$ cat src/rtl/mlp_pow2_pkg.sv
// Shared definitions for the sequential power-of-two-weight MLP classifier:
// weight-code field layout, FSM states and the shift/add term decoder.
package mlp_pow2_pkg;

  localparam int WCODE_W  = 5;
  localparam int WEN_BIT  = 4;
  localparam int WNEG_BIT = 3;
  localparam int WK_LSB   = 0;
  localparam int WK_W     = 3;

  // Operands wider than OPND_W are not supported; TERM_W leaves room for a 2^7 shift.
  localparam int OPND_W = 32;
  localparam int TERM_W = 40;

  typedef logic [WCODE_W-1:0] wcode_t;

  typedef enum logic [1:0] {
    ST_IDLE,
    ST_L0,
    ST_L1,
    ST_DONE
  } state_t;

  function automatic logic signed [TERM_W-1:0] pow2_term(input wcode_t code,
                                                         input logic [OPND_W-1:0] operand);
    logic [TERM_W-1:0] mag;
    mag = {{(TERM_W-OPND_W){1'b0}}, operand} << code[WK_LSB +: WK_W];
    if (!code[WEN_BIT]) return '0;
    return code[WNEG_BIT] ? -$signed(mag) : $signed(mag);
  endfunction

endpackage

$ cat src/rtl/mlp_pow2_mac.sv
// Single shift/add/sub accumulator shared by both layers, with bias load on the
// first term and a QReLU (hidden) or ReLU (output) view of the running sum.
module mlp_pow2_mac
  import mlp_pow2_pkg::*;
#(
  parameter int OP_W  = 8,
  parameter int ACC_W = 18,
  parameter int HID_W = 8
) (
  input  logic             clk,
  input  logic             rst_n,
  input  logic             en,
  input  logic             load,
  input  logic [OP_W-1:0]  operand,
  input  wcode_t           code,
  input  logic [ACC_W-1:0] bias,
  input  logic             qrelu_sel,
  output logic [ACC_W-1:0] act
);

  logic [ACC_W-1:0]         acc;
  logic [ACC_W-1:0]         base;
  logic [ACC_W:0]           sum_ext;
  logic signed [TERM_W-1:0] term;
  logic                     term_fits;
  logic                     sum_ovf;

  assign term      = pow2_term(code, OPND_W'(operand));
  assign base      = load ? bias : acc;
  assign sum_ext   = {base[ACC_W-1], base} + {term[ACC_W-1], term[ACC_W-1:0]};
  assign sum_ovf   = sum_ext[ACC_W] ^ sum_ext[ACC_W-1];
  assign term_fits = (term[TERM_W-1:ACC_W-1] == '0) || (&term[TERM_W-1:ACC_W-1]);

  // NOTE: state registers use non-blocking assignments so every flop samples pre-edge values.
  always_ff @(posedge clk or negedge rst_n) begin
    if (!rst_n) begin
      acc <= '0;
    end else if (en) begin
      acc <= sum_ext[ACC_W-1:0];
    end
  end

  // NOTE: act gets a default before any branch so no path leaves it unassigned (no latch).
  always_comb begin
    act = acc;
    if (acc[ACC_W-1]) begin
      act = '0;
    end else if (qrelu_sel && (|acc[ACC_W-2:HID_W])) begin
      act = ACC_W'({HID_W{1'b1}});
    end else if (qrelu_sel) begin
      act = ACC_W'(acc[HID_W-1:0]);
    end
  end

  // The integrator sizes ACC_W so the wrapping sum never actually wraps.
  assert property (@(posedge clk) disable iff (!rst_n) en |-> (term_fits && !sum_ovf));

endmodule

$ cat src/rtl/mlp_pow2_seq_classifier.sv
// Sequential 2-layer power-of-two MLP classifier: one MAC term per cycle,
// folded argmax over an optionally masked score, valid/ready on both sides.
module mlp_pow2_seq_classifier
  import mlp_pow2_pkg::*;
#(
  parameter int N_IN  = 4,
  parameter int IN_W  = 4,
  parameter int N_HID = 3,
  parameter int N_OUT = 3,
  parameter int HID_W = 8,
  parameter int ACC_W = 18,
  parameter logic [N_HID*N_IN*WCODE_W-1:0]  W0 = '0,
  parameter logic [N_HID*ACC_W-1:0]         B0 = '0,
  parameter logic [N_OUT*N_HID*WCODE_W-1:0] W1 = '0,
  parameter logic [N_OUT*ACC_W-1:0]         B1 = '0,
  parameter logic [ACC_W-1:0]               ARGMAX_MASK = '1,
  parameter int IDX_W = (N_OUT > 1) ? $clog2(N_OUT) : 1
) (
  input  logic                 clk,
  input  logic                 rst_n,
  input  logic                 in_valid,
  output logic                 in_ready,
  input  logic [N_IN*IN_W-1:0] inp,
  output logic                 out_valid,
  input  logic                 out_ready,
  output logic [IDX_W-1:0]     out,
  output logic [ACC_W-1:0]     out_score,
  output logic                 busy
);

  localparam int OP_W  = (IN_W > HID_W) ? IN_W : HID_W;
  localparam int MAXN0 = (N_IN > N_HID) ? N_IN : N_HID;
  localparam int MAXN  = (MAXN0 > N_OUT) ? MAXN0 : N_OUT;
  localparam int CNT_W = $clog2(MAXN + 1);

  state_t               state;
  logic [CNT_W-1:0]     term_idx;
  logic [CNT_W-1:0]     unit_idx;
  logic [N_IN*IN_W-1:0] x_reg;
  logic [HID_W-1:0]     h_reg [N_HID];
  logic [IDX_W-1:0]     best_idx;
  logic [ACC_W-1:0]     best_score;

  logic [OP_W-1:0]  operand;
  wcode_t           code;
  logic [ACC_W-1:0] bias;
  logic [ACC_W-1:0] mac_act;
  logic             mac_en;
  logic             take_new;
  logic [IDX_W-1:0] new_idx;
  logic [ACC_W-1:0] new_score;

  // Operand/weight/bias mux: neuron (or class) unit_idx, term term_idx.
  always_comb begin
    operand = '0;
    code    = '0;
    bias    = '0;
    if (state == ST_L0) begin
      for (int i = 0; i < N_IN; i++)
        if (term_idx == CNT_W'(i)) operand = OP_W'(x_reg[i*IN_W +: IN_W]);
      for (int h = 0; h < N_HID; h++) begin
        if (unit_idx == CNT_W'(h)) bias = B0[h*ACC_W +: ACC_W];
        for (int i = 0; i < N_IN; i++)
          if (unit_idx == CNT_W'(h) && term_idx == CNT_W'(i))
            code = W0[(h*N_IN+i)*WCODE_W +: WCODE_W];
      end
    end else if (state == ST_L1) begin
      for (int h = 0; h < N_HID; h++)
        if (term_idx == CNT_W'(h)) operand = OP_W'(h_reg[h]);
      for (int c = 0; c < N_OUT; c++) begin
        if (unit_idx == CNT_W'(c)) bias = B1[c*ACC_W +: ACC_W];
        for (int h = 0; h < N_HID; h++)
          if (unit_idx == CNT_W'(c) && term_idx == CNT_W'(h))
            code = W1[(c*N_HID+h)*WCODE_W +: WCODE_W];
      end
    end
  end

  assign mac_en = ((state == ST_L0) && (term_idx != CNT_W'(N_IN))) ||
                  ((state == ST_L1) && (term_idx != CNT_W'(N_HID)));

  mlp_pow2_mac #(
    .OP_W (OP_W),
    .ACC_W(ACC_W),
    .HID_W(HID_W)
  ) u_mac (
    .clk      (clk),
    .rst_n    (rst_n),
    .en       (mac_en),
    .load     (term_idx == '0),
    .operand  (operand),
    .code     (code),
    .bias     (bias),
    .qrelu_sel(state == ST_L0),
    .act      (mac_act)
  );

  // Strict compare keeps the lower class index on (masked) ties.
  assign take_new  = (unit_idx == '0) ||
                     ((mac_act & ARGMAX_MASK) > (best_score & ARGMAX_MASK));
  assign new_idx   = take_new ? IDX_W'(unit_idx) : best_idx;
  assign new_score = take_new ? mac_act : best_score;

  always_ff @(posedge clk or negedge rst_n) begin
    if (!rst_n) begin
      state      <= ST_IDLE;
      term_idx   <= '0;
      unit_idx   <= '0;
      x_reg      <= '0;
      best_idx   <= '0;
      best_score <= '0;
      in_ready   <= 1'b0;
      out_valid  <= 1'b0;
      out        <= '0;
      out_score  <= '0;
      busy       <= 1'b0;
      // NOTE: the hidden register array is tiny and must read as zero after reset, so it is reset per entry.
      for (int h = 0; h < N_HID; h++) h_reg[h] <= '0;
    end else begin
      case (state)
        ST_IDLE: begin
          in_ready <= 1'b1;
          if (in_valid && in_ready) begin
            x_reg    <= inp;
            term_idx <= '0;
            unit_idx <= '0;
            in_ready <= 1'b0;
            busy     <= 1'b1;
            state    <= ST_L0;
          end
        end
        ST_L0: begin
          if (term_idx == CNT_W'(N_IN)) begin
            for (int h = 0; h < N_HID; h++)
              if (unit_idx == CNT_W'(h)) h_reg[h] <= mac_act[HID_W-1:0];
            term_idx <= '0;
            if (unit_idx == CNT_W'(N_HID - 1)) begin
              unit_idx <= '0;
              state    <= ST_L1;
            end else begin
              unit_idx <= unit_idx + CNT_W'(1);
            end
          end else begin
            term_idx <= term_idx + CNT_W'(1);
          end
        end
        ST_L1: begin
          if (term_idx == CNT_W'(N_HID)) begin
            best_idx   <= new_idx;
            best_score <= new_score;
            term_idx   <= '0;
            if (unit_idx == CNT_W'(N_OUT - 1)) begin
              unit_idx  <= '0;
              out       <= new_idx;
              out_score <= new_score;
              out_valid <= 1'b1;
              state     <= ST_DONE;
            end else begin
              unit_idx <= unit_idx + CNT_W'(1);
            end
          end else begin
            term_idx <= term_idx + CNT_W'(1);
          end
        end
        ST_DONE: begin
          if (out_ready) begin
            out_valid <= 1'b0;
            busy      <= 1'b0;
            in_ready  <= 1'b1;
            state     <= ST_IDLE;
          end
        end
        default: state <= ST_IDLE;
      endcase
    end
  end

endmodule

$ cat config.mk
export PLATFORM = asap7
export DESIGN_NAME = mlp_pow2_seq_classifier
export DESIGN_NICKNAME = d
export VERILOG_FILES = /design/src/rtl/mlp_pow2_pkg.sv /design/src/rtl/mlp_pow2_mac.sv /design/src/rtl/mlp_pow2_seq_classifier.sv
export SDC_FILE = /design/constraint.sdc
export NUM_CORES = 1
export LEC_CHECK = 0
export BUFFER_PORTS_ARGS = -buffer_cell BUFx2_ASAP7_75t_R
export CORE_MARGIN = 1
export CORE_UTILIZATION = 45
export CORNER = BC
export DETAILED_ROUTE_END_ITERATION = 10
export PLACE_DENSITY = 0.65
export SYNTH_ARGS = -nofsm -noshare
export SYNTH_HDL_FRONTEND = slang
export SYNTH_SLANG_ARGS = --single-unit
$ cat constraint.sdc
# times in ps, capacitances in fF
create_clock -name clk -period 300 [get_ports clk]
set_input_delay 30 -clock clk [delete_from_list [all_inputs] [get_ports clk]]
set_output_delay 30 -clock clk [all_outputs]
set_load 5 [all_outputs]
=== Yosys cells after proc, flatten, opt, wreduce, memory -nomap -nowiden ===
Index checks and enable logic that the tools add are counted.
W data, S select, Z words.

* Add/sub/neg operators: 2
* Magnitude comparators: 1
* Eq/ne operators: 12
* Muxes and demuxes: 26
* Reduce and logical (&&, ||, !) cells: 15

{| class="wikitable"
|+ Operators by type and width
! operator !! number
|-
| $gt A1 B18 Y1 const A || 1
|-
| $mux W18 || 1
|-
| $mux W3 || 6
|-
| $pmux W3 S3 || 2
|-
| $mux W2 || 7
|-
| $ne A2 B2 Y1 const B || 5
|-
| $pmux W2 S4 || 1
|-
| $reduce_and A4 Y1 || 2
|-
| $add A3 B1 Y3 const B || 2
|-
| $eq A3 B2 Y1 const B || 2
|-
| $mux W1 || 6
|-
| $pmux W1 S2 || 3
|-
| $reduce_and A2 Y1 || 3
|-
| $reduce_and A3 Y1 || 2
|-
| $reduce_and A6 Y1 || 1
|-
| $eq A2 B2 Y1 const B || 2
|-
| $reduce_bool A2 Y1 || 2
|-
| $eq A3 B3 Y1 const B || 1
|-
| $logic_not A3 Y1 || 1
|-
| $reduce_bool A3 Y1 || 1
|-
| $eq A2 B1 Y1 const B || 1
|-
| $logic_not A2 Y1 || 1
|-
| $ne A2 B1 Y1 const B || 1
|-
| $logic_and A1 B1 Y1 || 1
|-
| $logic_or A1 B1 Y1 || 1
|}

* Bits in registers: 51
* Input bits: 20
* Output and inout bits: 23
* Word-level logic and storage cells: 66

=== Depth between registers and ports, before layout ===
Gate-level depths: netlist of run 1.

* Depth after elaboration: 4
* Gate-level depth with buffers: 6
* Mapped depth without buffers: 5

=== Hierarchy ===
Synthesis of run 1 repeated with hierarchy kept, for this count alone.

* Cell total of the unflattened synthesis: 998
* Area total of the unflattened synthesis: 129.558 um^2

{| class="wikitable"
|+ By module, submodules not included
! module !! times used !! cells each !! area an instance (um^2) !! sequential area each (um^2)
|-
| mlp_pow2_seq_classifier || 1 || 518 || 74.679 || 34.496
|-
| mlp_pow2_mac || 1 || 480 || 54.879 || 6.823
|}

=== Worst setup path after synthesis of run 1 ===
No wires, ideal clock.

* Path type: register to register
* From: reg unit_idx[0]
* To: reg out[0]
* Setup time: 15.3 ps
* Arrival: 172.9 ps
* Required time: 284.7 ps
* Setup slack: 111.9 ps
* Stages on the path, launching flop included: 7
* Path buffers: 1
* Period minus slack after synthesis: 188.1 ps
* Cell sequence: DFFASRHQNx1 INVx3 OR3x1 OR4x2 BUFx6f OR3x1 OAI21x1

* Cells in the longest elaborated chain, start to end: 3
* Elaborated cells between the ends (all ways): 5
* Those cells by class: eq/ne: 1; mux: 1; reduce/logical: 3

{| class="wikitable"
|+ RTL lines
! what !! line !! source
|-
| from (decl) || mlp_pow2_seq_classifier.sv:38 || <nowiki>logic [CNT_W-1:0] unit_idx;</nowiki>
|-
| from (signal assigned) || mlp_pow2_seq_classifier.sv:141 || <nowiki>unit_idx <= unit_idx + CNT_W'(1);</nowiki>
|-
| from (signal assigned) || mlp_pow2_seq_classifier.sv:159 || <nowiki>unit_idx <= unit_idx + CNT_W'(1);</nowiki>
|-
| $logic_not A3 Y1 || - ||
|-
| $logic_or A1 B1 Y1 || mlp_pow2_seq_classifier.sv:99 || <nowiki>assign take_new = (unit_idx == '0) ||</nowiki>
|-
| $mux W2 || mlp_pow2_seq_classifier.sv:101 || <nowiki>assign new_idx = take_new ? IDX_W'(unit_idx) : best_idx;</nowiki>
|-
| to (signal assigned) || mlp_pow2_seq_classifier.sv:154 || <nowiki>out <= new_idx;</nowiki>
|-
| to (decl) || mlp_pow2_seq_classifier.sv:26 || <nowiki>output logic [IDX_W-1:0] out,</nowiki>
|}

Several ways; a longest one is shown, not always the timed one.
A chain may end at the register's enable or synchronous reset.

=== Worst setup path in the final report of run 1 ===
* From: reg unit_idx[0]
* To: reg out_score[17]

* Cells in the longest elaborated chain, start to end: 3
* Elaborated cells between the ends (all ways): 5
* Those cells by class: eq/ne: 1; mux: 1; reduce/logical: 3

{| class="wikitable"
|+ RTL lines
! what !! line !! source
|-
| $logic_not A3 Y1 || - ||
|-
| $logic_or A1 B1 Y1 || mlp_pow2_seq_classifier.sv:99 ||
|-
| $mux W18 || mlp_pow2_seq_classifier.sv:102 || <nowiki>assign new_score = take_new ? mac_act : best_score;</nowiki>
|-
| to (signal assigned) || mlp_pow2_seq_classifier.sv:155 || <nowiki>out_score <= new_score;</nowiki>
|-
| to (decl) || mlp_pow2_seq_classifier.sv:27 || <nowiki>output logic [ACC_W-1:0] out_score,</nowiki>
|}

Several ways; a longest one is shown, not always the timed one.

==> out/qor.yml, run 1 <==
global_routing:
  first_global_vias: 1852
  grtUsageTotal_pct: 5.79
  grt_pass1_wl_um: 852
  grt_max_degree: 52
  grt_overflow_total: 0
detailed_routing:
  route.m3.wl_um: 230
  wl_per_cell_um: 1.33
  via_per_inst: 5.70
  wl_m2_um: 186
  first_iter_violations: 81
  wl_m4_um: 35
  remaining_drc_errors: 0
  vias: 1991
  wirelength_um: 464
  dr.pass1.iters: 2
  detail-route-antenna-nets: 0
floorplan:
  dieHeight_um: 10.6
  start_util_pct: 46.6
  die_width_um: 10.6
  ioPinCount: 43
  fp.dieArea_um2: 112
  rows: 31
  core_area_um2: 71.4
timing:
  setup_viol: 0
  rsz0062_at_grt: "false"
  drv_slew: 0
  setup-tns-final_ps: 0
  fin_crit_ps: 214
  skew_ps: 4.17
  timing.final.crit_share_pct: 71.4
  timing.slew.headroom_pct: 50.1
  tightest_slew_ps: 160
  hold_viol: 0
  fmax_mhz: 4670
layout:
  stdcell_area_um2: 39.1
  final_cell_mix: "DFFASRHQNx1, TIEHIx1, BUFx2, INVx1, OR3x1"
  layout.nets: 307
  ff_latch_area_um2: 19.3
  syn2layout_area_growth_pct: 17.6
  antenna_cells: 0
  drive_gt1_share_pct: 20.6
  fillers: 418
  instances_no_fill: 349
  multi_input_area_um2: 11.4
  final_core_util_pct: 54.8
clocking:
  clkLatencyLatePin_ps: 41
  cts_made_buffers: 5
  cts.sink_count: 51
  cts-root-buf: "BUFx2"
  cts_htree_levels: 2
  cts_setup_buffers: 0
  clk_path_buf_depth: 2
  tritoncts: "built"
  cts_hold_buf: 0
  cts.reportedPaths.clkPinSlew_ps: 31
  cts.repair.resized: 0
power_and_ir_drop:
  finalPower_uw: 591
  cellLeakagePower_uw: 0.0159
  p_per_area_nw_per_um2: 15100
  vdd_drop_max_mv: 5.04
synthesis:
  yosys-top-cells-area: "DFFASRHQNx1, OAI21x1, OR3x1"
  synth-seq-cells: 51
  yosysWarnings: 1
  syn_area_um2: 33.3
  yosysUniqueCellTypes: 25
  synth_cells: 210
  syn_area_per_cell_um2: 0.158
  yosys.area.top_type: "DFFASRHQNx1"
  synthFlopType: "DFFASRHQNx1"
  ys_seq_area_share_pct: 58.1
  synthArstFlopShare_pct: 100
  netlist.area_leader.share_pct: 58.1
critical_path:
  cpMostUsedCell: "OR3x1"
  critical_path.startpoint: "unit_idx[0]"
  critPathKind: "flip-flop to flip-flop"
  startpoint_type: "flip-flop"
  critPathSlowestCell: "DFFASRHQNx1"
  critPathTopFamily: "simple AND/OR/NAND/NOR gates"
  crit_required_ps: 327
  critPathMaxFanout: 21
  critical_path_buf_inv_count: 1
  path_cells: "INVx3 > OR3x1 > OR4x2 > OR3x1 > OAI21x1"
  slowest_delay_ps: 66
  crit_path_end_kind: "flip-flop"
  crit_arrival_ps: 242
  rr_startpoint: "unit_idx[0]"
run_status:
  status: "completed"
min_path:
  min_from: "out_ready"
  hold_class: "primary input to flip-flop"
placed_design:
  dpl.hpwl_um: 320
  io_buffers: 26
  post-place-cells: 342
  place_congestion: 0.508
  placed_cell_area_um2: 38.6
job:
  cap_violations: 0
[cell families after synthesis]
group / after synthesis / synth area share (%)
AND/OR/NAND/NOR: 67 / 17.9
AO/OA/AOI/OAI: 47 / 15.9
other: 1 / 0.132
buffers and inverters: 43 / 7.41
flip-flops: 51 / 58.1
XOR/XNOR: 1 / 0.482
[path summary, 6_finish.rpt]
check	depth (start not counted)	end	slack [ps]
worst max register to register	5	out_score[17]	86
worst min register to register	1	out_score[13]	38
worst max-delay path	5	out_score[17]	86
max in group asynchronous	1	best_score[8]	252
min in group asynchronous	1	out_score[12]	16
worst min-delay path	3	in_ready	7
[layout make-up]
cell class | count | share of cell area, %
clock buffers | 6 | 1.12
clock inverters | 1 | 0.186
inverters | 33 | 3.84
multi-input cells | 115 | 29.2
flip-flops and latches | 51 | 49.4
well taps | 62 | 4.62
tie cells | 51 | 5.70
repair buffers | 30 | 5.89
[registers in the layout, summed over array words and instances, names as in the netlist]
name / count
best_idx: 2
term_idx: 3
out_score: 18
busy: 1
out_valid: 1
out: 2
best_score: 18
in_ready: 1
state: 2
unit_idx: 3
[routing by layer]
| layer | global-route usage, % | share of wire, % |
|---|---|---|
| M2 | 13.0 | 40 |
| M3 | 11.6 | 50 |
| M4 | 2.07 | 7.5 |
| M5 | 1.70 | 2.6 |
| M6 | 0 | 0 |
| M7 | 0 | 0 |
[report_power, final]
group          leakage [uW]  switching [uW]  internal, uW
sequential          0.00522            34.3           192
combinational        0.0103             146           114
clock              0.000310            75.4          29.0
[synth_stat cells (3+ instances only)]
cell / count
BUFx2: 6
OAI21x1: 22
AO21x1: 6
AND2x2: 4
OA21x2: 9
OA211x2: 3
NOR2x1: 24
AND3x1: 6
DFFASRHQNx1: 51
AOI21x1: 4
BUFx6f: 3
INVx1: 30
OR3x1: 27
[tightest hold or removal path, stage by stage]
cell and delay, ps:
BUFx2 12, NAND2x1 11, AOI22x1 10
[metrics by stage]
step           hold WS [ps]  setup WS, ps
2_1_floorplan          13.1           112
3_3_place_gp           37.9          93.5
3_5_place_dp           38.1          92.3
4_1_cts                5.33          85.4
5_1_grt                5.40          77.7
6_report               6.68          85.8
(Power assumes the default switching activity.)
==> run 2: changes to the inputs <==
- PLACE_DENSITY: 0.65 -> 0.68
- clock period: 300 -> 170 ps (I/O delays scaled with it)
==> out/qor.yml, run 2 (same netlist as run 1, synthesis figures left out) <==
critical_path:
  crit_arrival_ps: 208  # was 242 ps
  cpMostUsedCell: "OR3x1"  # unchanged
  critPathSlowestCell: "DFFASRHQNx1"  # unchanged
  rr_worst_depth: 6  # was 5
  critical_path.startpoint: "unit_idx[0]"  # unchanged
  critPathKind: "flip-flop to flip-flop"  # unchanged
  crit_path_end_kind: "flip-flop"  # unchanged
  path_depth: 6  # was 5
  critPathMaxFanout: 8  # was 21
  r2r-end: "out_score[17]"  # unchanged
  critical_path_buf_inv_count: 2  # was 1
  slowest_delay_ps: 52  # was 66 ps
  path_cells: "INVx3 > OR3x1 > OR4x2 > BUFx6f > OR3x1 > OAI21x1"  # was INVx3 > OR3x1 > OR4x2 > OR3x1 > OAI21x1
  crit_required_ps: 197  # was 327 ps
  critPathTopFamily: "simple AND/OR/NAND/NOR gates"  # unchanged
  cp-endpoint: "out_score[17]"  # unchanged
  rr_startpoint: "unit_idx[0]"  # unchanged
  ff2ff_setup_slack_ps: -11  # was 86 ps
  startpoint_type: "flip-flop"  # unchanged
power_and_ir_drop:
  p_per_area_nw_per_um2: 28300  # was 15100 nW/um2
  vdd_drop_max_mv: 8.59  # was 5.04 mV
  cellLeakagePower_uw: 0.0193  # was 0.0159 uW
global_routing:
  first_global_vias: 2091  # was 1852
  grtUsageTotal_pct: 6.16  # was 5.79%
  grt_max_degree: 39  # was 52
  grt_overflow_total: 0  # unchanged
  grt_pass1_wl_um: 916  # was 852 um
timing:
  hold_viol: 0  # unchanged
  setup_viol: 21  # was 0
  setup-tns-final_ps: -161  # was 0 ps
  fmax_mhz: 5530  # was 4670 MHz
  fin_ws_ps: -10.7  # was 85.8 ps
  tightest_slew_ps: 60.1  # was 160 ps
  timing.slew.headroom_pct: 81.2  # was 50.1%
  timing.final.crit_share_pct: 106  # was 71.4%
  skew_ps: 4.09  # was 4.17 ps
  fin_hold_ws_ps: 4.73  # was 6.68 ps
  drv_slew: 0  # unchanged
  fin_crit_ps: 181  # was 214 ps
  rsz0062_at_grt: "true"  # was false
min_path:
  hold_class: "primary input to flip-flop"  # unchanged
clocking:
  cts_made_buffers: 5  # unchanged
  tritoncts: "built"  # unchanged
  cts.sink_count: 51  # unchanged
  cts_htree_levels: 2  # unchanged
  cts-root-buf: "BUFx2"  # unchanged
  cts.reportedPaths.clkPinSlew_ps: 32  # was 31 ps
  clkLatencyLatePin_ps: 41  # about the same
  clk_path_buf_depth: 2  # unchanged
floorplan:
  ioPinCount: 43  # unchanged
  die_width_um: 10.6  # unchanged
  rows: 31  # unchanged
  fp.dieArea_um2: 112  # unchanged
  core_area_um2: 71.4  # unchanged
  dieHeight_um: 10.6  # unchanged
  start_util_pct: 46.6  # unchanged
layout:
  syn2layout_area_growth_pct: 26.4  # was 17.6%
  final_cell_mix: "DFFASRHQNx1, TIEHIx1, BUFx2, INVx1, OR3x1"  # unchanged
  reg.largest.list: "best_score x18, out_score x18"  # unchanged
  drive_gt1_share_pct: 29.2  # was 20.6%
  antenna_cells: 0  # unchanged
  layout.nets: 338  # was 307
job:
  cap_violations: 0  # unchanged
run_status:
  violations: "negative setup slack"
  status: "complete, but fails checks"  # was completed
detailed_routing:
  remaining_drc_errors: 0  # unchanged
  vias: 2144  # was 1991
  wirelength_um: 525  # was 464 um
  first_iter_violations: 30  # was 81
  via_per_inst: 5.64  # was 5.70
  dr.pass1.iters: 2  # unchanged
  wl_per_cell_um: 1.38  # was 1.33 um
  detail-route-antenna-nets: 0  # unchanged
placed_design:
  place_congestion: 0.509  # was 0.508
  dpl.hpwl_um: 374  # was 320 um
  io_buffers: 26  # unchanged
-- run 2: changes by cell type in the layout (fill, tap and decap cells not counted) --
| cell | delta |
|---|---|
| BUFx2 | +3 |
| BUFx3 | +23 |
| BUFx6f | +4 |
| INVx1 | -2 |
| INVx4 | +1 |
| AO21x1 | -1 |
| INVx2 | +2 |
| AO21x2 | +1 |
-- run 2: cell type report --
class	count	area, um2
clock buffer	5	0.365
clock inverter	2	0.160
fill	410	29.4
inverter	33	1.53
multi-input combinational	115	11.4
sequential	51	19.3
tap	62	1.81
tie	51	2.23
timing repair buffer	61	5.19
-- run 2: per-layer routing --
metal	up-vias	global-route usage (%)	wire length (um)
M1	845	-	-
M2	1196	13.3	205
M3	85	12.9	263
M4	18	2.36	43
M5	0	1.47	12
M6	0	0	0
M7	-	0	0
-- run 2: what timing repair did --
| action | 4_1_cts | 5_1_grt |
|---|---|---|
| pin swaps | 1 | 7 |
| hold buffers | 4 | 0 |
| gates resized for setup | 0 | 4 |
| hold endpoints to repair | 17 | 0 |
| gates cloned | 0 | 1 |
| setup buffers | 4 | 3 |
| setup endpoints to repair | 22 | 24 |
-- run 2: stage by stage --
step	instances	power (uW)	util, %	area [um2]	worst slack [ps]
after global routing	380	1230	58.9	42.0	-13.6
after global placement	361	954	56.7	40.5	-12.0
after detailed placement	361	959	56.7	40.5	-11.1
final	380	1190	58.9	42.0	-10.7
after CTS	376	1170	58.3	41.7	-9.05
after floorplan	260	823	-	35.4	-15.0
-- run 2: worst reg2reg max path: stages (launching register included) --
cell and delay (ps):
DFFASRHQNx1 52, INVx3 7, OR3x1 22, OR4x2 34, BUFx6f 17, OR3x1 27, OAI21x1 7
-- run 2: report_power, final --
group	switching (uW)	internal, uW
Clock	142	48.0
Sequential	39.0	339
Combinational	312	308
-- run 2: worst min path at each step --
stage / startpoint / to / slack [ps] / cells after the start
2_1_floorplan: rst_n / best_idx[0] / 0.1 / 0
3_3_place_gp: rst_n / out_score[8] / 22 / 1
3_5_place_dp: rst_n / best_score[0] / 23 / 1
4_1_cts: out_ready / in_ready / 3 / 4
5_1_grt: out_ready / in_ready / 4 / 4
6_report: out_ready / in_ready / 5 / 4
==> run 3: changes to the inputs <==
- SETUP_SLACK_MARGIN: not set -> 15.0
==> out/qor.yml, run 3 (same netlist as run 1, synthesis figures left out) <==
run_status:
  status: "complete, but fails checks"  # unchanged
  violations: "negative setup slack"  # unchanged
timing:
  tightest_slew_ps: 53.7  # was 60.1 ps
  rsz0062_at_grt: "true"  # unchanged
  skew_ps: 4.02  # was 4.09 ps
  setup_viol: 21  # unchanged
  fin_ws_ps: -11.2  # was -10.7 ps
  fmax_mhz: 5520  # was 5530 MHz
  drv_slew: 0  # unchanged
  hold_viol: 0  # unchanged
  timing.final.crit_share_pct: 107  # was 106%
  fin_crit_ps: 181  # about the same
  timing.slew.headroom_pct: 83.2  # was 81.2%
  setup-tns-final_ps: -179  # was -161 ps
critical_path:
  critPathKind: "flip-flop to flip-flop"  # unchanged
  crit_required_ps: 198  # was 197 ps
  critical_path_buf_inv_count: 2  # unchanged
  cpMostUsedCell: "OR3x1"  # unchanged
  startpoint_type: "flip-flop"  # unchanged
  critPathTopFamily: "simple AND/OR/NAND/NOR gates"  # unchanged
  critPathMaxFanout: 8  # unchanged
  crit_arrival_ps: 209  # was 208 ps
  slowest_delay_ps: 53  # was 52 ps
  critPathSlowestCell: "DFFASRHQNx1"  # unchanged
  path_cells: "INVx3 > OR3x1 > OR4x2 > BUFx6f > OR3x1 > OAI21x1"  # unchanged
  crit_path_end_kind: "flip-flop"  # unchanged
job:
  cap_violations: 0  # unchanged
global_routing:
  grt_pass1_wl_um: 974  # was 916 um
  grt_max_degree: 38  # was 39
  grtUsageTotal_pct: 6.66  # was 6.16%
  grt_overflow_total: 0  # unchanged
  first_global_vias: 2148  # was 2091
detailed_routing:
  detail-route-antenna-nets: 0  # unchanged
  wl_per_cell_um: 1.43  # was 1.38 um
  route.m3.wl_um: 292  # was 263 um
  wirelength_um: 561  # was 525 um
  wl_m2_um: 214  # was 205 um
  remaining_drc_errors: 0  # unchanged
  dr.pass1.iters: 2  # unchanged
  via_per_inst: 5.54  # was 5.64
  vias: 2165  # was 2144
  wl_m4_um: 40  # was 43 um
  first_iter_violations: 36  # was 30
clocking:
  cts_made_buffers: 5  # unchanged
  cts.reportedPaths.clkPinSlew_ps: 32  # about the same
  clk_path_buf_depth: 2  # unchanged
  tritoncts: "built"  # unchanged
  clkLatencyLatePin_ps: 42  # was 41 ps
  cts.sink_count: 51  # unchanged
  cts_htree_levels: 2  # unchanged
  cts-root-buf: "BUFx2"  # unchanged
layout:
  syn2layout_area_growth_pct: 36.3  # was 26.4%
  ff_latch_area_um2: 19.3  # unchanged
  instances_no_fill: 391  # was 380
  antenna_cells: 0  # unchanged
  layout.nets: 349  # was 338
  fillers: 373  # was 410
  drive_gt1_share_pct: 37.4  # was 29.2%
  multi_input_area_um2: 12.9  # was 11.4 um2
  final_cell_mix: "DFFASRHQNx1, TIEHIx1, BUFx2, BUFx3, INVx1"  # was DFFASRHQNx1, TIEHIx1, BUFx2, INVx1, OR3x1
  reg.largest.list: "best_score x18, out_score x18"  # unchanged
power_and_ir_drop:
  internal_power_uw: 749  # was 696 uW
  finalPower_uw: 1270  # was 1190 uW
  sequentialPowerShare_pct: 29.8  # was 31.8%
  cellLeakagePower_uw: 0.0230  # was 0.0193 uW
  switching_power_uw: 519  # was 492 uW
  vdd_drop_max_mv: 8.32  # was 8.59 mV
  swShare_pct: 40.9  # was 41.4%
  p_clk_share_pct: 14.9  # was 16.0%
  p_per_area_nw_per_um2: 28000  # was 28300 nW/um2
  combPwrFrac_pct: 55.3  # was 52.2%
placed_design:
  place_congestion: 0.503  # was 0.509
  post-place-cells: 360  # was 361
  io_buffers: 26  # unchanged
  dpl.hpwl_um: 368  # was 374 um
floorplan:
  fp.dieArea_um2: 112  # unchanged
  dieHeight_um: 10.6  # unchanged
  die_width_um: 10.6  # unchanged
  start_util_pct: 46.6  # unchanged
  ioPinCount: 43  # unchanged
  rows: 31  # unchanged
  core_area_um2: 71.4  # unchanged
min_path:
  hold_class: "primary input to flip-flop"  # unchanged
## run 3: layer usage
metal  GRT usage (%)  vias up  share of wire [%]
M5              1.89        0                2.5
M7                 0        -                  0
M2              14.8     1194                 38
M4              2.25       15                7.1
M1                 -      867                  -
M6                 0        0                  0
M3              13.7       89                 52
## run 3: worst paths after layout
kind,end,start,cells past startpoint,slack (ps)
min in group asynchronous,out_score[15],rst_n,4,6
worst min register to register,out_score[11],out_score[11],1,38
worst max register to register,out_score[17],unit_idx[0],6,-11
worst max-delay path,out_score[17],unit_idx[0],6,-11
max in group asynchronous,best_score[2],rst_n,4,143
worst min-delay path,in_ready,out_ready,4,3
## run 3: power by group through the flow
stage / logic [uW] / clock network, uW / registers (uW)
floorplan: 430 / 0 / 395
global placement: 557 / 0 / 389
detailed placement: 558 / 0 / 390
CTS: 669 / 194 / 378
global route: 728 / 205 / 381
finish: 701 / 189 / 378
## run 3: final cells by class
type | count | share of cell area (%)
clock buffers | 5 | 0.804
inverters | 33 | 3.44
clock inverters | 2 | 0.354
well taps | 62 | 3.99
tie cells | 51 | 4.92
multi-input cells | 115 | 28.4
repair buffers | 72 | 15.4
flip-flops and latches | 51 | 42.7
## run 3: metrics by stage
| stage | utilization [%] | setup slack [ps] | hold slack [ps] | instance area, um2 |
|---|---|---|---|---|
| finish | 63.5 | -11.2 | 3.32 | 45.3 |
| global route | 63.5 | -14.7 | 2.13 | 45.3 |
| CTS | 61.2 | -13.1 | 2.28 | 43.7 |
| detailed placement | 56.5 | -8.37 | 22.2 | 40.4 |
| global placement | 56.5 | -8.03 | 21.9 | 40.4 |
| floorplan | - | -15.0 | 0.0965 | 35.5 |
## run 3: what timing repair did
item | CTS | global route
gates resized for setup | 23 | 23
hold endpoints to repair | 18 | 0
pin swaps | 20 | 11
setup buffers | 13 | 3
hold buffers | 4 | 0
setup endpoints to repair | 48 | 51
gates cloned | 4 | 0
## run 3: tightest hold or removal path: stages
cell	delay, ps
BUFx2	10
BUFx2	13
NAND2x1	11
AOI22x1	9
